## config.mk

```make
export PLATFORM = asap7
export DESIGN_NAME = mfm_sync_decoder_flat
export DESIGN_NICKNAME = d
export VERILOG_FILES = /design/src/rtl/mfm_sync_decoder_if.sv /design/src/rtl/mfm_sync_decoder.sv /design/src/flat_wrapper.sv
export SDC_FILE = /design/constraint.sdc
export NUM_CORES = 1
export LEC_CHECK = 0
export BUFFER_PORTS_ARGS = -buffer_cell BUFx3_ASAP7_75t_R
export CAP_MARGIN = 5
export CORE_MARGIN = 1.5
export CORE_UTILIZATION = 34
export CORNER = BC
export DETAILED_ROUTE_END_ITERATION = 8
export PLACE_DENSITY = 0.52
export SLEW_MARGIN = 30
export SYNTH_ARGS = -nofsm -noshare
export SYNTH_HDL_FRONTEND = slang
export SYNTH_SLANG_ARGS = --single-unit
```

## constraint.sdc

```tcl
# times in ps, capacitances in fF
create_clock -name clk -period 244 [get_ports clk]
set_clock_uncertainty 10 [all_clocks]
set_input_delay 12.2 -clock clk [delete_from_list [all_inputs] [get_ports clk]]
set_output_delay 12.2 -clock clk [all_outputs]
set_load 1 [all_outputs]
```

## src/rtl/mfm_sync_decoder_if.sv

```systemverilog
// MFM decoder bus: PLL-side inputs (flux, cell clock, lock) and decoded outputs.
interface mfm_sync_decoder_if;
    logic       dout;
    logic       cout;
    logic       lck;
    logic [7:0] data;
    logic       data_valid;
    logic       sync;
    logic       in_frame;
    logic       mfm_err;

    modport master (
        output dout, cout, lck,
        input  data, data_valid, sync, in_frame, mfm_err
    );

    modport slave (
        input  dout, cout, lck,
        output data, data_valid, sync, in_frame, mfm_err
    );
endinterface

```

## src/rtl/mfm_sync_decoder.sv

```systemverilog
// MFM cell sampler, sync-word hunter and byte decoder.
// Define MFM_SYNC_ERR_EN to flag MFM coding violations in DATA and drop back to HUNT.
module mfm_sync_decoder #(
    parameter logic [15:0] SYNC_WORD  = 16'h4489,
    parameter int          BYTE_LIMIT = 1088
) (
    input  logic               clk,
    input  logic               rst,
    mfm_sync_decoder_if.slave  bus
);
    localparam int BCW = $clog2(BYTE_LIMIT + 1);

    typedef enum logic {HUNT, DATA} state_t;

    state_t           state_q, state_d;
    logic [2:0]       dout_sr, cout_sr;
    logic [1:0]       lck_sr;
    logic             pulse_seen;
    logic [15:0]      raw_q, raw_nxt;
    logic [3:0]       cell_cnt_q, cell_cnt_d;
    logic [BCW-1:0]   byte_cnt_q, byte_cnt_d;
    logic [7:0]       data_q, data_nxt;
    logic             dv_q, sync_q, dv_d, sync_d;
    logic             cell_edge, dout_rise, cell_val, sync_hit, locked;

    // stage 3 exists only for edge detection on the synchronized value
    assign cell_edge = cout_sr[1] & ~cout_sr[2];
    assign dout_rise = dout_sr[1] & ~dout_sr[2];
    assign locked    = lck_sr[1];
    assign cell_val  = pulse_seen | dout_rise;
    assign raw_nxt   = {raw_q[14:0], cell_val};
    assign sync_hit  = (raw_nxt == SYNC_WORD);

    always_comb begin
        data_nxt = 8'h00;
        for (int i = 0; i < 8; i++) data_nxt[i] = raw_nxt[2*i];
    end

`ifdef MFM_SYNC_ERR_EN
    logic err_q, err_d, viol;
    assign viol = (raw_nxt[1:0] == 2'b11) || (raw_nxt[3:0] == 4'b0000);
`endif

    always_comb begin
        state_d    = state_q;
        cell_cnt_d = cell_cnt_q;
        byte_cnt_d = byte_cnt_q;
        sync_d     = 1'b0;
        dv_d       = 1'b0;
`ifdef MFM_SYNC_ERR_EN
        err_d      = 1'b0;
`endif
        if (!locked) begin
            state_d    = HUNT;
            cell_cnt_d = 4'd0;
            byte_cnt_d = '0;
        end else if (cell_edge) begin
            case (state_q)
                HUNT: begin
                    if (sync_hit) begin
                        sync_d     = 1'b1;
                        state_d    = DATA;
                        cell_cnt_d = 4'd0;
                        byte_cnt_d = '0;
                    end
                end
                DATA: begin
                    if (sync_hit) begin
                        sync_d     = 1'b1;
                        cell_cnt_d = 4'd0;
`ifdef MFM_SYNC_ERR_EN
                    end else if (viol) begin
                        err_d      = 1'b1;
                        state_d    = HUNT;
                        cell_cnt_d = 4'd0;
`endif
                    end else begin
                        cell_cnt_d = cell_cnt_q + 4'd1;
                        if (cell_cnt_q == 4'd15) begin
                            dv_d       = 1'b1;
                            byte_cnt_d = byte_cnt_q + 1'b1;
                            // last permitted byte leaves DATA on the same edge it is strobed
                            if (byte_cnt_q == BCW'(BYTE_LIMIT - 1)) state_d = HUNT;
                        end
                    end
                end
                default: state_d = HUNT;
            endcase
        end
    end

    always_ff @(posedge clk or posedge rst) begin
        if (rst) begin
            state_q    <= HUNT;
            dout_sr    <= 3'b000;
            cout_sr    <= 3'b000;
            lck_sr     <= 2'b00;
            pulse_seen <= 1'b0;
            raw_q      <= 16'h0000;
            cell_cnt_q <= 4'd0;
            byte_cnt_q <= '0;
            data_q     <= 8'h00;
            dv_q       <= 1'b0;
            sync_q     <= 1'b0;
        end else begin
            state_q    <= state_d;
            dout_sr    <= {dout_sr[1:0], bus.dout};
            cout_sr    <= {cout_sr[1:0], bus.cout};
            lck_sr     <= {lck_sr[0], bus.lck};
            cell_cnt_q <= cell_cnt_d;
            byte_cnt_q <= byte_cnt_d;
            dv_q       <= dv_d;
            sync_q     <= sync_d;
            if (dv_d) data_q <= data_nxt;
            if (cell_edge) begin
                raw_q      <= raw_nxt;
                pulse_seen <= 1'b0;
            end else if (dout_rise) begin
                pulse_seen <= 1'b1;
            end
        end
    end

`ifdef MFM_SYNC_ERR_EN
    always_ff @(posedge clk or posedge rst) begin
        if (rst) err_q <= 1'b0;
        else     err_q <= err_d;
    end
    assign bus.mfm_err = err_q;
`else
    assign bus.mfm_err = 1'b0;
`endif

    assign bus.data       = data_q;
    assign bus.data_valid = dv_q;
    assign bus.sync       = sync_q;
    assign bus.in_frame   = (state_q == DATA);
endmodule

```

## src/flat_wrapper.sv

```systemverilog
// flat-port wrapper written by rule: the top's interface ports become plain ports
module mfm_sync_decoder_flat 
#(
    parameter logic [15:0] SYNC_WORD  = 16'h4489,
    parameter int          BYTE_LIMIT = 1088
)
  (clk, rst, bus_dout, bus_cout, bus_lck, bus_data, bus_data_valid, bus_sync, bus_in_frame, bus_mfm_err);
  mfm_sync_decoder_if bus_i ();
  input  logic clk;
  input  logic rst;
  input wire logic [$bits(bus_i.dout)-1:0] bus_dout;
  input wire logic [$bits(bus_i.cout)-1:0] bus_cout;
  input wire logic [$bits(bus_i.lck)-1:0] bus_lck;
  output wire logic [$bits(bus_i.data)-1:0] bus_data;
  output wire logic [$bits(bus_i.data_valid)-1:0] bus_data_valid;
  output wire logic [$bits(bus_i.sync)-1:0] bus_sync;
  output wire logic [$bits(bus_i.in_frame)-1:0] bus_in_frame;
  output wire logic [$bits(bus_i.mfm_err)-1:0] bus_mfm_err;
  assign bus_i.dout = bus_dout;
  assign bus_i.cout = bus_cout;
  assign bus_i.lck = bus_lck;
  assign bus_data = bus_i.data;
  assign bus_data_valid = bus_i.data_valid;
  assign bus_sync = bus_i.sync;
  assign bus_in_frame = bus_i.in_frame;
  assign bus_mfm_err = bus_i.mfm_err;
  mfm_sync_decoder #(.SYNC_WORD(SYNC_WORD), .BYTE_LIMIT(BYTE_LIMIT)) u_core (.clk(clk), .rst(rst), .bus(bus_i));
endmodule
```

==> metrics.txt, run 1 <==
startpoint types flop; Worst-Skew Late Latency 44 ps; status finished with violations; Non-Filler Instances 388; Total Routing Usage GR 0.04235; Logic pwr share 0.148; Final HPWL DP 422.2 µm; Post-Route WL 591 µm; DRC 0; R2R Path End u_core.byte_cnt_q[6]; CTS tree done; Mapped Area 35.02 µm²; Initial Utilization 0.3472; routed vias/inst 5.887; Final Setup Violations 0; Slew headroom 0.6501; Unique masters post-synth 36; Via Count 2284; DR pass1 iterations 4; critical path type reg -> reg; Root Buffer BUFx2; pin count of the biggest net entering global routing 34; n_diodes 0; Placed Area 40.62 µm²; share of post-route cells with drive strength above 1 0.3057; pwr dens 11280 nW/µm²; final hold slack -1.665 ps; fin crit period 235.3 ps; cell count after synthesis 227; most frequent cells in the layout DFFASRHQNx1 (50), TIEHIx1 (50), INVx1 (34); Least-Margin Pin Slew 112.0 ps; LEAKAGE 0.02000 µW; Tcrit/Tclk final 0.9641; HP Class in -> async; sequential element share of the synthesized area 0.5412; Hold Vio Cnt, Final 5; Clock Pin Slew Worst Setup and Hold Paths 38 ps; RSZ-0062 raised after global routing no; origin of the critical flop-to-flop path u_core.cell_cnt_q[1]; Final GP Congestion 0.4990; Setup crit end kind flop; Die Ht 13.15 µm; Setup Slack @ Placement 15.07 ps; Final WS setup 8.747 ps; Max-Cap Viols 0; R2R setup slack 9 ps; Sw Share 0.3503; Critical Path AT 255 ps; synthesis-stage register bit count 50; I/O pin total 17; Die X 13.15 µm; level count of the clock H-tree 2; worst vdd ir 4.618 mV; Core Rows 37; PostCTS Resize Cnt 0; WP data required 263 ps; Synth Warn # 1; Post-CTS Setup Bufs 0; Layout Nets 318; gr ovfl total 0; NetSw 167.3 µW; failing checks hold timing; DIE AREA 172.9 µm²; Area Growth Syn to Fin 20.86%; CTS sink cnt 50; Worst Reg-to-Reg Cells 7; drt wl/cell 1.523 µm; Core Area 100.9 µm²; CTS Buf Count 5; Clk pwr share 0.298; internal power 310.2 µW; Fin Setup TNS 0 ps; Max Clock Freq 4251 MHz; post-route cell area 42.33 µm²; first-iteration detailed-routing DRC count 34; mean post-synth cell area 0.1543 µm²; dpl cells 365; vias in the first global route 2050; post-route ant nets 0; crit-path max FO 25; Slew Viols, Final 0; first-pass GRT wire length 982 µm; IO Port Bufs 15; CTS Buffer Depth 2; cts hold-fix bufs 15; Flop pwr share 0.555
==> area by class of cell <==
| cell class | instances | area (µm²) |
|---|---|---|
| clock buffers | 5 | 0.3645 |
| clock inverters | 3 | 0.2479 |
| fillers | 501 | 58.55 |
| inverters | 37 | 1.720 |
| multi-input cells | 128 | 13.31 |
| flip-flops and latches | 50 | 18.95 |
| well taps | 74 | 2.158 |
| tie cells | 51 | 2.231 |
| repair buffers | 40 | 3.339 |
==> Yosys cell counts (all sizes together) <==
cell type,count,area share
AOI211,1,0.0050
NOR3,1,0.0046
AND4,6,0.017
AO221,5,0.022
AND5,1,0.0083
AO21,11,0.027
AND2,7,0.017
AO32,2,0.0071
TIEHI,1,0.0012
AND3,13,0.032
AO211,1,0.0067
INV,37,0.049
OAI21,4,0.013
AOI21,8,0.027
OR5,2,0.0067
OR4,3,0.0092
OR2,3,0.0083
TIELO,1,0.0012
DFFASRHQN,50,0.54
OA21,21,0.061
OA211,1,0.0033
OR3,6,0.017
BUF,10,0.027
AO33,2,0.0083
OA222,1,0.0050
NOR2,7,0.017
NAND2,22,0.055
==> how the worst max path moves through the flow <==
| stage | depth (start not counted) | start | end | slack [ps] |
|---|---|---|---|---|
| floorplan | 8 | u_core.cell_cnt_q[0] | u_core.byte_cnt_q[5] | 16 |
| global route | 7 | u_core.cell_cnt_q[1] | u_core.byte_cnt_q[8] | 0.2 |
| CTS | 7 | u_core.cell_cnt_q[1] | u_core.byte_cnt_q[8] | 9 |
| detailed placement | 7 | u_core.cell_cnt_q[1] | u_core.byte_cnt_q[8] | 15 |
| finish | 7 | u_core.cell_cnt_q[1] | u_core.byte_cnt_q[6] | 9 |
| global placement | 7 | u_core.cell_cnt_q[1] | u_core.byte_cnt_q[8] | 19 |
==> critical path, stage by stage, from the launching register on <==
cell	delay [ps]
DFFASRHQNx1	47
OR2x2	22
OR3x1	30
OR4x1	29
AO21x1	27
INVx6	18
AND3x1	21
AO221x2	16
==> registers in the layout (all words and copies together) (netlist names), 2 cells and up <==
| name | cells |
|---|---|
| u_core.raw_q | 15 |
| u_core.cell_cnt_q | 4 |
| u_core.byte_cnt_q | 11 |
| u_core.dout_sr | 3 |
| u_core.cout_sr | 3 |
| u_core.lck_sr | 2 |
| u_core.bus.data | 8 |
==> through the flow <==
stage | utilization | total power, µW
finish | 0.4196 | 477.4
global route | 0.4196 | 494.3
CTS | 0.4196 | 482.1
detailed placement | 0.4027 | 337.4
global placement | 0.4027 | 337.3
floorplan | - | 325.0
==> per-layer routing <==
| layer | vias to the layer above | wire length (µm) | track usage |
|---|---|---|---|
| M1 | 882 | - | - |
| M2 | 1312 | 268 | 0.1035 |
| M3 | 77 | 280 | 0.07928 |
| M4 | 13 | 29 | 0.01283 |
| M5 | 0 | 12 | 0.01157 |
| M6 | 0 | 0 | 0 |
| M7 | - | 0 | 0 |
==> cell families (layout without fill, tap and decap cells) <==
logic type,count (synthesis),count (layout),share of synthesized area
simple gates,71,71,0.1940
compound gates,57,57,0.1861
flops,50,50,0.5412
buf+inv,47,85,0.07619
other cells,2,51,0.002498
==> power groups by stage <==
stage	Combinational (µW)	Clock, µW	Sequential (µW)
after floorplan	55.1	0	270
after global placement	65.2	0	272
after detailed placement	65.7	0	272
after CTS	71.1	146	265
after global routing	74.9	153	266
final	70.5	142	265
(Power assumes the default switching activity.)
==> run 2, diff against run 1 <==
BUFFER_PORTS_ARGS = -buffer_cell BUFx2_ASAP7_75t_R   (was -buffer_cell BUFx3_ASAP7_75t_R)
==> run 2 against run 1 <==
  * The run still ends with hold timing unresolved
  * Core utilization down 0.17 points
  * Fmax up 0.73%
  * Total power up 7.1%
  * Sequential power about the same
  * Clock-buffer cell count up 2
  * Highest routed layer unchanged
==> metrics.txt, run 2 (synthesis results as in run 1) <==
Critical Path Max Stage Delay 47 ps (about the same); register area 18.95 µm² (unchanged); Root Buffer BUFx2; fin crit period 233.5 ps (-1.709 ps); first-iteration detailed-routing DRC count 60 (+76%); DRC 0 (unchanged); HP Class in -> async; drt wl/cell 1.513 µm (-0.67%); level count of the clock H-tree 2 (unchanged); PostCTS Resize Cnt 0 (unchanged); critical path cell sequence OR2x2, OR3x1, OR4x1, AO21x1, INVx6, AND3x1, AO221x2; DIE AREA 172.9 µm² (unchanged); Top reg by flops u_core.raw_q; slowest cell on the critical path DFFASRHQNx1; worst vdd ir 3.407 mV (-26%); share of post-route cells with drive strength above 1 0.3013 (-0.004450); most frequent cells in the layout DFFASRHQNx1 (50), TIEHIx1 (50), INVx1 (34); Worst-Skew Late Latency 44 ps (about the same); Post-Route WL 584 µm (-1.2%); failing checks hold timing; post-route ant nets 0 (unchanged); Fin Setup TNS 0 ps (unchanged); gr ovfl total 0 (unchanged); final hold slack -8.774 ps (-7.109 ps); CP top delay family simple AND/OR/NAND/NOR gates; I/O pin total 17 (unchanged); Setup crit end kind flop; Buffers & Inverters on Critical Path 1 (unchanged); Initial Utilization 0.3472 (unchanged); crit-path max FO 25 (unchanged); Largest register FFs 15 (unchanged); Non-Filler Instances 386 (-0.52%); Area Growth Syn to Fin 20.36%; Core Area 100.9 µm² (unchanged); LEAKAGE 0.01964 µW (-1.8%); CTS Buffer Depth 2 (unchanged); pin count of the biggest net entering global routing 51 (+50%); status finished with violations; dpl cells 364 (-0.27%); Filler Cell Count 519 (+3.6%); Core Rows 37 (unchanged); Least-Margin Pin Slew 125.9 ps (+13.97 ps); Die Ht 13.15 µm (unchanged); CTS sink cnt 50 (unchanged); vias in the first global route 2085 (+1.7%); Final WS setup 10.46 ps (+1.709 ps); DR pass1 iterations 3 (-1); Hold Vio Cnt, Final 6 (+1); CTS tree done; combined area of the multi-input logic cells 13.31 µm² (unchanged); n_diodes 0 (unchanged); Critical Path AT 255 ps (about the same); Max Clock Freq 4282 MHz (+0.73%); pwr dens 12140 nW/µm² (+7.6%); first-pass GRT wire length 987 µm (+0.51%); Slew headroom 0.6065 (-0.04365); IO Port Bufs 15 (unchanged); WP data required 265 ps (+2 ps); Final GP Congestion 0.4962 (-0.56%); Slew Viols, Final 0 (unchanged); Layout Nets 316 (-0.63%); startpoint types flop; Max-Cap Viols 0 (unchanged); routed vias/inst 5.795 (-1.6%); RSZ-0062 raised after global routing no; Final HPWL DP 414.4 µm (-1.8%); Die X 13.15 µm (unchanged); Tcrit/Tclk final 0.9571 (-0.007003); Via Count 2237 (-2.1%); CTS Buf Count 5 (unchanged); Final Setup Violations 0 (unchanged); Clock Pin Slew Worst Setup and Hold Paths 35 ps (-3 ps); Setup Slack @ Placement 10.68 ps (-4.391 ps); Total Routing Usage GR 0.04278 (+0.0004278); critical path type reg -> reg
## run 2: cell count changes in the layout (fill, tap and decap cells not counted), sizes merged
cell / previous run / this run
INV: 40 / 38
## run 2: where the power goes
part,switching (µW),internal [µW]
registers,21.4,243
logic,39.7,29.0
clock network,101,77.4
## run 2: layer usage
| metal | GRT usage | part of all wire | wire, µm | vias to the layer above |
|---|---|---|---|---|
| M1 | - | - | - | 878 |
| M2 | 0.1003 | 0.43 | 254 | 1259 |
| M3 | 0.08253 | 0.48 | 280 | 85 |
| M4 | 0.01351 | 0.060 | 35 | 15 |
| M5 | 0.01249 | 0.022 | 13 | 0 |
| M6 | 0 | 0 | 0 | 0 |
| M7 | 0 | 0 | 0 | - |
## run 2: layout make-up
class,instances,area share
inverter,37,0.04082
multi-input combinational,128,0.3158
timing repair buffer,38,0.06918
tie,51,0.05292
sequential,50,0.4497
clock inverter,1,0.002075
tap,74,0.05119
clock buffer,7,0.01833
## run 2: what timing repair did
item / CTS / global route
hold buffers: 13 / 0
setup buffers: 0 / 1
hold endpoints to repair: 53 / 0
setup endpoints to repair: 0 / 3
## run 2: worst register-to-register path, stage delays in order, from the launching register on
cell	delay (ps)
DFFASRHQNx1	47
OR2x2	21
OR3x1	29
OR4x1	29
AO21x1	27
INVx6	18
AND3x1	26
AO221x2	16
## run 2: per-stage QoR
step	total power (µW)	util	hold slack (ps)	instance area (µm²)
floorplan	325.0	-	-7.772	37.16
global placement	336.1	0.3990	3.292	40.26
detailed placement	336.3	0.3990	3.344	40.26
CTS	515.1	0.4170	0.3727	42.06
global route	528.9	0.4178	0.2391	42.15
finish	511.6	0.4178	-8.774	42.15
## run 2: worst paths after layout
path / start / endpoint / slack [ps] / cells after the start
max reg2reg: u_core.cell_cnt_q[1] / u_core.byte_cnt_q[8] / 10 / 7
min in group clk: bus_cout / u_core.cout_sr[0] / 3 / 5
max: u_core.cell_cnt_q[1] / u_core.byte_cnt_q[8] / 10 / 7
max in group asynchronous: rst / u_core.cell_cnt_q[3] / 192 / 4
min reg2reg: u_core.lck_sr[0] / u_core.lck_sr[1] / 22 / 1
min: rst / u_core.bus.data[4] / -9 / 4
==> run 3, diff against run 2 <==
PLACE_DENSITY = not set   (was 0.52)
==> run 3 against run 2 <==
  * The run still ends with hold timing unresolved
  * Final cell count is 0.26% lower
  * Critical path depth stayed put
  * Final area is 0.24% lower
  * Critical endpoint unchanged
  * Largest cell class unchanged
  * Largest power group unchanged
==> metrics.txt, run 3 (synthesis results as in run 1) <==
status finished with violations; failing checks hold timing; n_diodes 0 (unchanged); HP Class in -> async; Via Count 2235 (-0.089%); Core Rows 37 (unchanged); origin of the critical flop-to-flop path u_core.cell_cnt_q[1]; DIE AREA 172.9 µm² (unchanged); post-route ant nets 0 (unchanged); share of post-route cells with drive strength above 1 0.2990 (-0.002247); Fin Setup TNS 0 ps (unchanged); final hold slack -1.773 ps (+7.001 ps); Finished Core Util 0.4168 (-0.001012); Setup crit end kind flop; vias in the first global route 2081 (-0.19%); Core Area 100.9 µm² (unchanged); Largest register FFs 15 (unchanged); PostCTS Resize Cnt 0 (unchanged); R2R Path End u_core.byte_cnt_q[8]; Worst-Skew Late Latency 41 ps (-2 ps); Post-Route WL 563 µm (-3.6%); first-pass GRT wire length 952 µm (-3.5%); DR pass1 iterations 4 (+1); level count of the clock H-tree 2 (unchanged); Slew Viols, Final 0 (unchanged); cts hold-fix bufs 13 (unchanged); routed vias/inst 5.805 (+0.17%); Critical Path AT 251 ps (-3 ps); Total Routing Usage GR 0.04078 (-0.001997); IO Port Bufs 15 (unchanged); pin count of the biggest net entering global routing 51 (unchanged); I/O pin total 17 (unchanged); Max-Cap Viols 0 (unchanged); register area 18.95 µm² (unchanged); R2R setup slack 11 ps (about the same); RSZ-0062 raised after global routing no; first-iteration detailed-routing DRC count 48 (-20%); fin crit period 232.6 ps (-0.9864 ps); Slew headroom 0.6025 (-0.004023); pwr dens 12060 nW/µm² (-0.67%); Layout Nets 315 (-0.32%); Tcrit/Tclk final 0.9531 (-0.004043); gr ovfl total 0 (unchanged); Post-CTS Setup Bufs 0 (unchanged); most frequent cells in the layout DFFASRHQNx1 (50), TIEHIx1 (50), INVx1 (34), BUFx2 (34), NAND2x1 (22); Clock Pin Slew Worst Setup and Hold Paths 32 ps (-3 ps); CTS Buffer Depth 2 (unchanged); Final GP Congestion 0.5113 (+3.0%); LEAKAGE 0.01946 µW (-0.91%); dpl cells 364 (unchanged); Least-Margin Pin Slew 127.2 ps (+1.287 ps); Die Ht 13.15 µm (unchanged); CTS Buf Count 5 (unchanged); Area Growth Syn to Fin 20.07%; Hold Vio Cnt, Final 1 (-5); M3 Wirelength 275 µm (-1.8%); critical path type reg -> reg; Initial Utilization 0.3472 (unchanged); Non-Filler Instances 385 (-0.26%); Max Clock Freq 4300 MHz (+0.42%); DRC 0 (unchanged); post-route cell area 42.05 µm² (-0.24%); Root Buffer BUFx2; WP data required 263 ps (-2 ps); drt wl/cell 1.462 µm (-3.3%); CTS tree done; Die X 13.15 µm (unchanged); Top reg by flops u_core.raw_q; Placed Area 40.26 µm² (unchanged); DR WL M4 39 µm (+11%); CTS sink cnt 50 (unchanged); Final Setup Violations 0 (unchanged); combined area of the multi-input logic cells 13.31 µm² (unchanged); crit-path max FO 25 (unchanged); worst vdd ir 3.380 mV (-0.80%); startpoint types flop; Worst Reg-to-Reg Cells 7 (unchanged); Final HPWL DP 401 µm (-3.2%); wl on M2 240 µm (-5.5%); Filler Cell Count 510 (-1.7%)
## run 3: report_power, final
group	internal, µW	switching (µW)	leakage [µW]
combinational	28.9	39.5	0.0133
sequential	243	21.2	0.00553
clock	79.5	94.4	0.000641
## run 3: worst max path at each step
stage	slack, ps	cells after the start	startpoint	to
2_1_floorplan	16	8	u_core.cell_cnt_q[0]	u_core.byte_cnt_q[5]
3_3_place_gp	19	7	u_core.cell_cnt_q[1]	u_core.byte_cnt_q[8]
3_5_place_dp	19	7	u_core.cell_cnt_q[1]	u_core.byte_cnt_q[4]
4_1_cts	12	7	u_core.cell_cnt_q[1]	u_core.byte_cnt_q[8]
5_1_grt	5	7	u_core.raw_q[13]	u_core.bus.data[4]
6_report	11	7	u_core.cell_cnt_q[1]	u_core.byte_cnt_q[8]
## run 3: cell type report
type	count	share of cell area
well taps	74	0.05132
flip-flops and latches	50	0.4508
repair buffers	37	0.06727
inverters	37	0.04092
clock buffers	8	0.02011
multi-input cells	128	0.3166
tie cells	51	0.05305
## run 3: layer usage
layer	vias up	global-route usage	share of wire
M7	-	0	0
M6	0	0	0
M5	0	0.008561	0.012
M4	10	0.01463	0.069
M3	82	0.08099	0.49
M2	1267	0.09434	0.43
M1	876	-	-
## run 3: critical path, stage by stage, from the launching register on
cell and delay, ps:
DFFASRHQNx1 52, OR2x2 23, OR3x1 23, OR4x1 27, AO21x1 27, INVx6 18, AND3x1 21, AO221x2 16
## run 3: through the flow
step | total power, µW | setup WS, ps | hold WS [ps]
after floorplan | 325.0 | 16.13 | -7.772
after global placement | 335.3 | 19.26 | 3.248
after detailed placement | 335.8 | 19.35 | 3.331
after CTS | 511.6 | 12.21 | 2.299
after global routing | 526.1 | 4.654 | 1.743
final | 506.9 | 11.44 | -1.773
